### src/rtl/mul_result_sequencer.sv
// mul_result_sequencer: holds operands on the Booth multiplier, captures the product and writes LO/HI over the shared bus.
// Optional ovf flag port enabled by defining MUL_OVF_FLAG_EN.
module mul_result_sequencer #(
  parameter int SETTLE_CYCLES = 2,
  parameter int WIDTH = 32
) (
  input  logic             clk,
  input  logic             clr,
  input  logic             start,
  input  logic [WIDTH-1:0] x_in,
  input  logic [WIDTH-1:0] y_in,
  output logic [WIDTH-1:0] mul_x,
  output logic [WIDTH-1:0] mul_y,
  output logic             mul_en,
  input  logic [WIDTH-1:0] prod_lo,
  input  logic [WIDTH-1:0] prod_hi,
  output logic             bus_req,
  input  logic             bus_gnt,
  output logic [WIDTH-1:0] bus_out,
  output logic             lo_wr,
  output logic             hi_wr,
  output logic             busy,
  output logic             done
`ifdef MUL_OVF_FLAG_EN
  , output logic           ovf
`endif
);
  localparam int CW = SETTLE_CYCLES > 1 ? $clog2(SETTLE_CYCLES) : 1;
  localparam logic [CW-1:0] LAST = CW'(SETTLE_CYCLES > 0 ? SETTLE_CYCLES - 1 : 0);
  typedef enum logic [2:0] {S_IDLE, S_SETTLE, S_CAPTURE, S_XFER_LO, S_XFER_HI, S_DONE} state_t;
  state_t state, nxt;
  logic [CW-1:0] cnt;
  logic [WIDTH-1:0] zlo, zhi;
  always_ff @(posedge clk or posedge clr) begin
    if (clr) begin
      state <= S_IDLE;
      cnt <= '0;
      mul_x <= '0;
      mul_y <= '0;
      zlo <= '0;
      zhi <= '0;
    end else begin
      state <= nxt;
      cnt <= state == S_SETTLE ? cnt + 1'b1 : '0;
      if (state == S_IDLE && start) begin
        mul_x <= x_in;
        mul_y <= y_in;
      end
      if (state == S_CAPTURE) begin
        zlo <= prod_lo;
        zhi <= prod_hi;
      end
    end
  end
`ifdef MUL_OVF_FLAG_EN
  // Evaluated on the words being captured, so it tracks zlo/zhi exactly.
  always_ff @(posedge clk or posedge clr) begin
    if (clr) ovf <= 1'b0;
    else if (state == S_CAPTURE) ovf <= prod_hi != {WIDTH{prod_lo[WIDTH-1]}};
  end
`endif
  always_comb begin
    nxt = state;
    case (state)
      S_IDLE:    if (start) nxt = SETTLE_CYCLES == 0 ? S_CAPTURE : S_SETTLE;
      S_SETTLE:  if (cnt == LAST) nxt = S_CAPTURE;
      S_CAPTURE: nxt = S_XFER_LO;
      S_XFER_LO: if (bus_gnt) nxt = S_XFER_HI;
      S_XFER_HI: if (bus_gnt) nxt = S_DONE;
      default:   nxt = S_IDLE;
    endcase
    mul_en = state == S_SETTLE || state == S_CAPTURE;
    bus_req = state == S_XFER_LO || state == S_XFER_HI;
    lo_wr = state == S_XFER_LO && bus_gnt;
    hi_wr = state == S_XFER_HI && bus_gnt;
    bus_out = lo_wr ? zlo : hi_wr ? zhi : '0;
    busy = state != S_IDLE;
    done = state == S_DONE;
  end
endmodule
### config.mk
export PLATFORM = asap7
export DESIGN_NAME = mul_result_sequencer
export DESIGN_NICKNAME = d
export VERILOG_FILES = /design/src/rtl/mul_result_sequencer.sv
export SDC_FILE = /design/constraint.sdc
export NUM_CORES = 1
export LEC_CHECK = 0
export BUFFER_PORTS_ARGS = -buffer_cell BUFx4_ASAP7_75t_R
export CAP_MARGIN = 20
export CORE_UTILIZATION = 55
export CORNER = BC
export DETAILED_ROUTE_END_ITERATION = 10
export PLACE_DENSITY = 0.95
export SYNTH_ARGS = -nofsm -noshare
export SYNTH_HDL_FRONTEND = slang
export SYNTH_SLANG_ARGS = --single-unit
### constraint.sdc
# times in ps, capacitances in fF
create_clock -name clk -period 730 [get_ports clk]
set_input_delay 36.5 -clock clk [delete_from_list [all_inputs] [get_ports clk]]
set_output_delay 36.5 -clock clk [all_outputs]
set_load 10 [all_outputs]
==> impl_results.md, run 1 <==
* Status: completed
* Synth top area cells: DFFASRHQNx1 (53%), OA21x2 (14%), INVx1 (6.2%), OR3x1 (6.0%), OR2x2 (5.9%)
* GR Layer Usage M2 at 0.300
* Final setup viols at 0
* Final Cycle Share at 0.586
* Crit path capture type: primary output
* Final WL at 2.55 mm
* R2r setup slk at 367 ps
* CP Max Fanout at 42
* Rows at 48
* Worst min path class: input pin to asynchronous set/reset pin
* Clock Tree Root: BUFx4
* Share of layout cells above drive strength 1 at 0.532
* Power, Total at 1.92 mW
* Final Skew at 2.88 ps
* Share of the synthesized area in the top cell type at 0.532
* Worst EP arrival at 391 ps
* DP Worst Slack at 373 ps
* Slew at the pin closest to its max-slew limit at 246 ps
* CORE AREA at 169 um^2
* Busiest grt layer: M2
* Synth Cell Area at 94.1 um^2
* Routed vias at 7939
* Nets at 1193
* RePlAce Congestion at 0.560
* Fin Hold WS at 4.12 ps
* GRT overflow at 0
* Initial DRC Count at 233
* Die Area at 227 um^2
* Reg-to-reg critical path startpoint: state[1]
* GRT M3 Usage at 0.264
* Max-slew headroom at 0.230
* Final non-filler cell total at 1170
* WL per Instance at 2.18 um
* Avg Inst Size Synth at 0.143 um^2
* DIE HEIGHT at 15.1 um
* Max VDD drop at 3690 uV
* R2r worst-path depth at 4
* Post-synthesis to final-layout area growth at 40.3%
* Vias in the first global route at 7292
* Largest net degree at the start of global routing at 69
* Clock Path Buffers at 2
* GRT Overall Usage at 0.136
* Period minus WS final at 428 ps
* Placed Cells at 1073
* M4 usage at 0.0632
* CTS tree: built
* Fin. Hold Viols at 0
* # fillers at 648
* Final Max Tran Viols at 0
* Critical path type: flop to primary output
* Maxcap violations at 0
* ANT cells at 0
* Worst setup SP type: flop
* H-tree Lvls at 4
* Post-route ant nets at 0
* Boundary Pins at 234
* Reg clk slew, reported paths at 13 ps
* Clock insertion delay at the later pin of the skew report at 61 ps
* Leakage at 73.7 nW
* IO Port Bufs at 233
* Die width at 15.1 um
* Yosys top cell by area: DFFASRHQNx1
* Worst setup endpoint: bus_out[17]
* DRC Markers at 0
* Power density cells at 14600 nW/um^2
* Worst EP required at 694 ps
* Max Clk Rate at 2340 MHz
* Synth warn at 1
* Commonest non-fill, non-tap cell in the layout: BUFx4
* Post-synthesis cell type count at 24
* Final setup margin at 302 ps
* CTS buffer count at 17
* First-pass GRT wire length at 3.89 mm
* Post-Syn Instances at 659
* Fin Setup TNS at 0 ps
* Post-DR vias/cell at 6.79
* Starting density of the core at 0.558
* Post-CTS setup buffer count at 0
* TritonRoute pass-1 iters at 2
* RSZ-0062 raised after global routing: false
* Most frequent cells in the layout: BUFx4 (234), INVx1 (132), DFFASRHQNx1 (132), TIEHIx1 (132), OA21x2 (128)
* DPL Wire Length at 1.60 mm
* Reg-to-Reg End: mul_y[23]
* FF+latch count, synth at 132
* Sequential fraction of the synthesis area at 0.532
* Critical path launch point: state[1]
* Sink Count at 132
## what timing repair did
| item | in CTS | in global routing |
|---|---|---|
| hold buffers | 65 | 0 |
| gates resized for setup | 0 | 0 |
| setup endpoints to repair | 0 | 0 |
| hold endpoints to repair | 98 | 0 |
## final cells by class
class	count	area, um^2	share of cell area
tap	96	2.80	0.0212
clock buffer	20	4.01	0.0304
clock inverter	12	1.12	0.00851
tie	132	5.77	0.0438
multi-input combinational	342	33.2	0.252
sequential	132	50.0	0.379
inverter	134	5.90	0.0448
timing repair buffer	302	29.1	0.221
## flip-flops by register name (all words and copies together), names as in the netlist
signal and flops:
mul_x 32, mul_y 32, zhi 32, zlo 32, state 3, cnt 1
## cell families after synthesis
logic type	Yosys count	share of synthesized area
xor+xnor	1	0.00171
buf+inv	184	0.115
flops	132	0.532
compound gates	163	0.182
simple gates	178	0.169
other cells	1	0.000465
## where the power goes
part | internal [mW] | switching [mW]
sequential | 0.492 | 0.0588
combinational | 0.473 | 0.610
clock | 0.165 | 0.124
## per-layer routing
metal  wire length (um)  up-vias
M7                    0        -
M6                    0        0
M5                  116        0
M4                  446      119
M3                 1180      859
M2                  800     4181
M1                    -     2780
## critical path, stage by stage (launching register included)
cell         delay (ps)
DFFASRHQNx1         111
BUFx3                60
AND3x1               71
AO32x1               46
BUFx4                26
## synth_stat cells
master,n
AND2x2,34
AND3x1,4
AND4x1,1
AND4x2,2
AO21x1,1
AO32x1,32
AOI21x1,2
BUFx2,27
BUFx3,7
BUFx6f,16
DFFASRHQNx1,132
INVx1,133
INVx2,1
NAND2x2,1
NOR2x1,1
NOR2x2,1
OA21x2,128
OR2x2,63
OR2x4,4
OR3x1,65
OR3x2,1
OR4x1,1
TIEHIx1,1
XOR2x2,1
## worst min-delay path by stage
| stage | end | cells past startpoint |
|---|---|---|
| after floorplan | cnt | 1 |
| after global placement | cnt | 1 |
| after detailed placement | cnt | 1 |
| after CTS | mul_x[12] | 3 |
| after global routing | mul_x[5] | 3 |
| final | mul_y[26] | 3 |
## through the flow
step           utilization  instance area (um^2)
6_report             0.782                   132
5_1_grt              0.782                   132
4_1_cts              0.782                   132
3_5_place_dp         0.724                   122
3_3_place_gp         0.722                   122
2_1_floorplan            -                  99.8
Note: power is estimated with default switching activity, not from simulation.
==> run 2: changes to the inputs <==
CORE_UTILIZATION = 53   (was 55)
PLACE_DENSITY = 0.94   (was 0.95)
clock period = 433 ps   (was 730 ps; I/O delays follow)
==> run 2 against run 1 <==
Wire length up 10%. Clock-buffer cell count decreased by 1. Sequential power increased by 67%. Global-route usage rose by 1.0 points. Critical path type unchanged. Largest cell class unchanged.
==> impl_results.md, run 2 (synthesis gave the netlist of run 1 again) <==
* RePlAce Congestion at 0.566 (+1.1%)
* Largest net degree at the start of global routing at 83 (+20%)
* Worst min path class: input pin to flop
* Rows at 49 (+2.1%)
* CTS tree: built
* Wl on M2 at 815 um (+1.9%)
* Vias in the first global route at 8250 (+13%)
* First-pass GRT wire length at 4.31 mm (+11%)
* Boundary Pins at 234 (unchanged)
* DIE HEIGHT at 15.3 um (+1.6%)
* Final setup viols at 0 (unchanged)
* Period minus WS final at 349 ps
* Power density cells at 23000 nW/um^2 (+58%)
* GRT Overall Usage at 0.146 (+0.00996)
* Final Max Tran Viols at 0 (unchanged)
* Final core utilization at 0.804 (+0.0216)
* Crit path capture type: primary output
* Clock Tree Root: BUFx4
* DPL Wire Length at 1.60 mm (+0.14%)
* Leakage at 78.9 nW (+7.1%)
* Max-slew headroom at 0.421 (+0.191)
* Worst EP required at 411 ps (-282 ps)
* Worst path max stage delay at 78 ps (-33 ps)
* M3 routed WL at 1.37 mm (+15%)
* Critical path type: flop to primary output
* Starting density of the core at 0.535 (-0.0225)
* Die Area at 235 um^2 (+3.3%)
* Die width at 15.3 um (+1.6%)
* DRC Markers at 0 (unchanged)
* Fin. Hold Viols at 0 (unchanged)
* Post-CTS setup buffer count at 0 (unchanged)
* Final Cycle Share at 0.805
* Clock insertion delay at the later pin of the skew report at 60 ps (about the same)
* Routed vias at 8524 (+7.4%)
* Maxcap violations at 0 (unchanged)
* Post-DR vias/cell at 6.55 (-3.5%)
* Share of layout cells above drive strength 1 at 0.582 (+0.0506)
* Post-route ant nets at 0 (unchanged)
* Most frequent cells in the layout: BUFx4 (234), BUFx2 (194), INVx1 (132), DFFASRHQNx1 (132), TIEHIx1 (132)
* Commonest non-fill, non-tap cell in the layout: BUFx4
* Slew at the pin closest to its max-slew limit at 185 ps (-61.1 ps)
* WL M4 at 498 um (+12%)
* ANT cells at 0 (unchanged)
* IO Port Bufs at 233 (unchanged)
* TritonRoute pass-1 iters at 4 (+2)
* Worst EP arrival at 327 ps (-64 ps)
* Clock Path Buffers at 2 (unchanged)
* CP Max Fanout at 42 (unchanged)
* Max Clk Rate at 2870 MHz
* Status: completed
* CORE AREA at 176 um^2 (+4.2%)
* H-tree Lvls at 4 (unchanged)
* Final Skew at 3.44 ps (+0.554 ps)
* Fin Setup TNS at 0 ps (unchanged)
* Max VDD drop at 6270 uV (+70%)
* RSZ-0062 raised after global routing: false
* WL per Instance at 2.15 um (-1.2%)
* Final WL at 2.80 mm (+10%)
* CP max stage cell: DFFASRHQNx1
* GRT overflow at 0 (unchanged)
* Crit-path cells: BUFx3 -> NOR2x1 -> AND2x2 -> AO32x1 -> BUFx4
* Worst setup SP type: flop
* Reg clk slew, reported paths at 11 ps (-2 ps)
* Sink Count at 132 (unchanged)
* Nets at 1323 (+11%)
* Post-synthesis to final-layout area growth at 50.2%
* CTS buffer count at 17 (unchanged)
* Initial DRC Count at 240 (+3.0%)
[run 2: cell types whose count changed in the layout (fill, tap and decap cells not counted), moves of 2 or more]
cell    change
BUFx12      -2
INVx3       +4
INVx4       -3
BUFx2     +129
[run 2: layout make-up]
type | instances | area [um^2]
Fill cell | 611 | 34.5
Sequential cell | 132 | 50.0
Clock buffer | 19 | 3.72
Inverter | 134 | 5.90
Clock inverter | 13 | 1.37
Tap cell | 98 | 2.86
Tie cell | 132 | 5.77
Multi-Input combinational cell | 342 | 33.2
Timing Repair Buffer | 432 | 38.4
[run 2: worst max-delay path, delay by kind of cell (launching register included)]
kind                   cells  cell delay [ps]
flip-flops                 1               78
AO/OA/AOI/OAI              1               36
AND/OR/NAND/NOR            2               61
buffers and inverters      2               76
[run 2: timing repair]
| action | 4_1_cts | 5_1_grt |
|---|---|---|
| hold endpoints to repair | 178 | 0 |
| hold buffers | 194 | 0 |
| gates resized for setup | 0 | 0 |
[run 2: worst paths after layout]
kind | startpoint | endpoint | cells after the start | slack (ps)
setup / recovery | state[1] | bus_out[12] | 5 | 84
hold / removal | start | state[0] | 4 | 3
setup reg to reg | state[1] | mul_y[20] | 3 | 168
hold reg to reg | cnt | cnt | 1 | 44
max in group asynchronous | clr | zlo[21] | 5 | 305
min in group asynchronous | clr | mul_y[7] | 4 | 6
[run 2: routing by layer]
layer,global-route usage,vias to the layer above,share of wire
M1,-,3040,-
M2,0.319,4477,0.29
M3,0.295,892,0.49
M4,0.0616,115,0.18
M5,0.0463,0,0.043
M6,0,0,0
M7,0,-,0
[run 2: through the flow]
stage	std cells	hold WS (ps)	total power [mW]	cell area, um^2	setup slack [ps]
after CTS	1302	1.31	3.21	141	89.8
final	1302	2.88	3.25	141	84.5
after global placement	1076	43.3	2.69	122	159
after detailed placement	1076	41.8	2.71	122	155
after floorplan	790	26.5	2.39	99.8	165
after global routing	1302	0.744	3.32	141	73.8
[run 2: where the power goes]
group          total (mW)  internal [mW]  switching, mW  leakage [nW]
sequential          0.920          0.829         0.0904          16.1
combinational        1.86          0.813           1.05          58.4
clock               0.465          0.257          0.208          4.39
total                3.25           1.90           1.35          78.9
==> run 3: changes to the inputs <==
CORE_UTILIZATION = 47   (was 53)
PLACE_DENSITY = 0.89   (was 0.94)
clock period = 320 ps   (was 433 ps; I/O delays follow)
==> run 3 against run 2 <==
Critical path type unchanged. Via count increased by 6.5%. Wire length about the same. Combinational power increased by 47%. Hold slack got worse by 5.2 ps. The run now ends with hold timing unresolved. Critical path depth decreased by 1. Sequential cell count unchanged. Clock skew decreased by 0.072 ps.
==> impl_results.md, run 3 (synthesis gave the netlist of run 1 again) <==
* First-pass GRT wire length at 4.15 mm (-3.8%)
* CTS buffer count at 17 (unchanged)
* Final setup viols at 0 (unchanged)
* RePlAce Congestion at 0.556 (-1.9%)
* Worst EP arrival at 288 ps (-39 ps)
* Fin Setup TNS at 0 ps (unchanged)
* DRC Markers at 0 (unchanged)
* Fin. Hold Viols at 1 (+1)
* GRT overflow at 0 (unchanged)
* Vias in the first global route at 8037 (-2.6%)
* Maxcap violations at 0 (unchanged)
* Initial DRC Count at 173 (-28%)
* Boundary Pins at 234 (unchanged)
* Largest net degree at the start of global routing at 69 (-17%)
* Post-route ant nets at 0 (unchanged)
* Most frequent cells in the layout: BUFx2 (321), BUFx4 (234), INVx1 (132), DFFASRHQNx1 (132), TIEHIx1 (132)
* IO Port Bufs at 233 (unchanged)
* DIE HEIGHT at 16.1 um (+5.4%)
* Final setup margin at 15.7 ps (-68.8 ps)
* WL M4 at 451 um (-9.4%)
* Die Area at 261 um^2 (+11%)
* Max VDD drop at 9880 uV (+58%)
* Period minus WS final at 304 ps
* Power density cells at 30800 nW/um^2 (+34%)
* TritonRoute pass-1 iters at 4 (unchanged)
* Clock insertion delay at the later pin of the skew report at 60 ps (about the same)
* Final WL at 2.80 mm (about the same)
* Reg clk slew, reported paths at 12 ps (about the same)
* Final Max Tran Viols at 0 (unchanged)
* Status: finished with violations
* Fin Hold WS at -2.36 ps (-5.23 ps)
* Final Skew at 3.37 ps (-0.0717 ps)
* M3 routed WL at 1.41 mm (+3.3%)
* Sink Count at 132 (unchanged)
* Clock Path Buffers at 2 (unchanged)
* Slew at the pin closest to its max-slew limit at 186 ps (+0.252 ps)
* Rows at 52 (+6.1%)
* Worst setup SP type: flop
* Critical path type: flop to primary output
* Max Clk Rate at 3290 MHz
* GRT Overall Usage at 0.124 (-0.0228)
* Worst EP required at 304 ps (-107 ps)
* Commonest non-fill, non-tap cell in the layout: BUFx2
* CTS tree: built
* DP Worst Slack at 83.6 ps (-71.4 ps)
* Leakage at 85.7 nW (+8.6%)
* Clock Tree Root: BUFx4
* CP Max Fanout at 34 (-19%)
* H-tree Lvls at 4 (unchanged)
* Final Cycle Share at 0.951
* Failing checks: hold timing
* CORE AREA at 198 um^2 (+13%)
* Wl on M2 at 837 um (+2.7%)
* Worst min path class: input pin to asynchronous set/reset pin
* Die width at 16.1 um (+5.4%)
* ANT cells at 0 (unchanged)
* RSZ-0062 raised after global routing: false
* Share of layout cells above drive strength 1 at 0.623 (+0.0404)
* Max-slew headroom at 0.420 (-0.000788)
* DPL Wire Length at 1.54 mm (-3.7%)
* Nets at 1452 (+9.8%)
* Crit path capture type: primary output
* Routed vias at 9074 (+6.5%)
* Post-DR vias/cell at 6.31 (-3.5%)
* Post-synthesis to final-layout area growth at 60.8%
* WL per Instance at 1.95 um (-9.4%)
* Starting density of the core at 0.475 (-0.0599)
==> run 3: changes by cell type in the layout (fill, tap and decap cells not counted) <==
cell and change:
BUFx2 +127, BUFx12 +5, INVx5 -3, BUFx3 +2
BUFx8 -2, INVx3 -2, INVx4 +2, BUFx6f +1
CKINVDCx5p33 -1
==> run 3: final timing paths <==
check	end	slack, ps	start	cells after the start
max in group asynchronous	zlo[22]	214	clr	4
hold reg to reg	cnt	42	cnt	1
setup reg to reg	mul_x[5]	61	state[1]	6
hold / removal	mul_y[21]	-2	clr	3
setup / recovery	bus_out[12]	16	state[2]	4
min in group clk	zhi[14]	3	prod_hi[14]	4
==> run 3: area by class of cell <==
type                    count  area [um^2]
multi-input cells         342         33.2
flip-flops and latches    132         50.0
tie cells                 132         5.77
well taps                 104         3.03
inverters                 134         5.90
repair buffers            561         47.9
fillers                   739         46.6
clock inverters             9        0.773
clock buffers              23         4.61
==> run 3: worst max-delay path: stages (launching register included) <==
cell,delay [ps]
DFFASRHQNx1,64
INVx2,18
AND3x1,75
AO32x1,33
BUFx4,27
==> run 3: metal layers <==
| layer | vias to the layer above | track usage | share of wire |
|---|---|---|---|
| M1 | 3298 | - | - |
| M2 | 4703 | 0.266 | 0.30 |
| M3 | 955 | 0.254 | 0.50 |
| M4 | 118 | 0.0567 | 0.16 |
| M5 | 0 | 0.0296 | 0.036 |
| M6 | 0 | 0 | 0 |
| M7 | - | 0 | 0 |
==> run 3: where the power goes <==
part           total, mW  switching (mW)  internal, mW
logic               2.73            1.47          1.26
registers           1.24           0.115          1.12
clock network      0.690           0.271         0.419
total               4.65            1.85          2.80
==> run 3: timing repair <==
item                                    CTS  global route
hold endpoints to repair                191            79
gates resized for setup                   0             0
endpoints found under the setup margin    0             0
setup buffers                             0             0
hold buffers                            224            96
==> run 3: stage by stage <==
step	total power, mW	instance area, um^2	instances	hold WS [ps]	utilization
after detailed placement	3.66	123	1085	37.9	0.619
final	4.65	151	1437	-2.36	0.764
after global routing	4.76	151	1437	0.377	0.764
after CTS	4.58	144	1341	-14.1	0.729
after global placement	3.63	123	1085	37.8	0.619
after floorplan	3.23	99.8	790	20.9	-
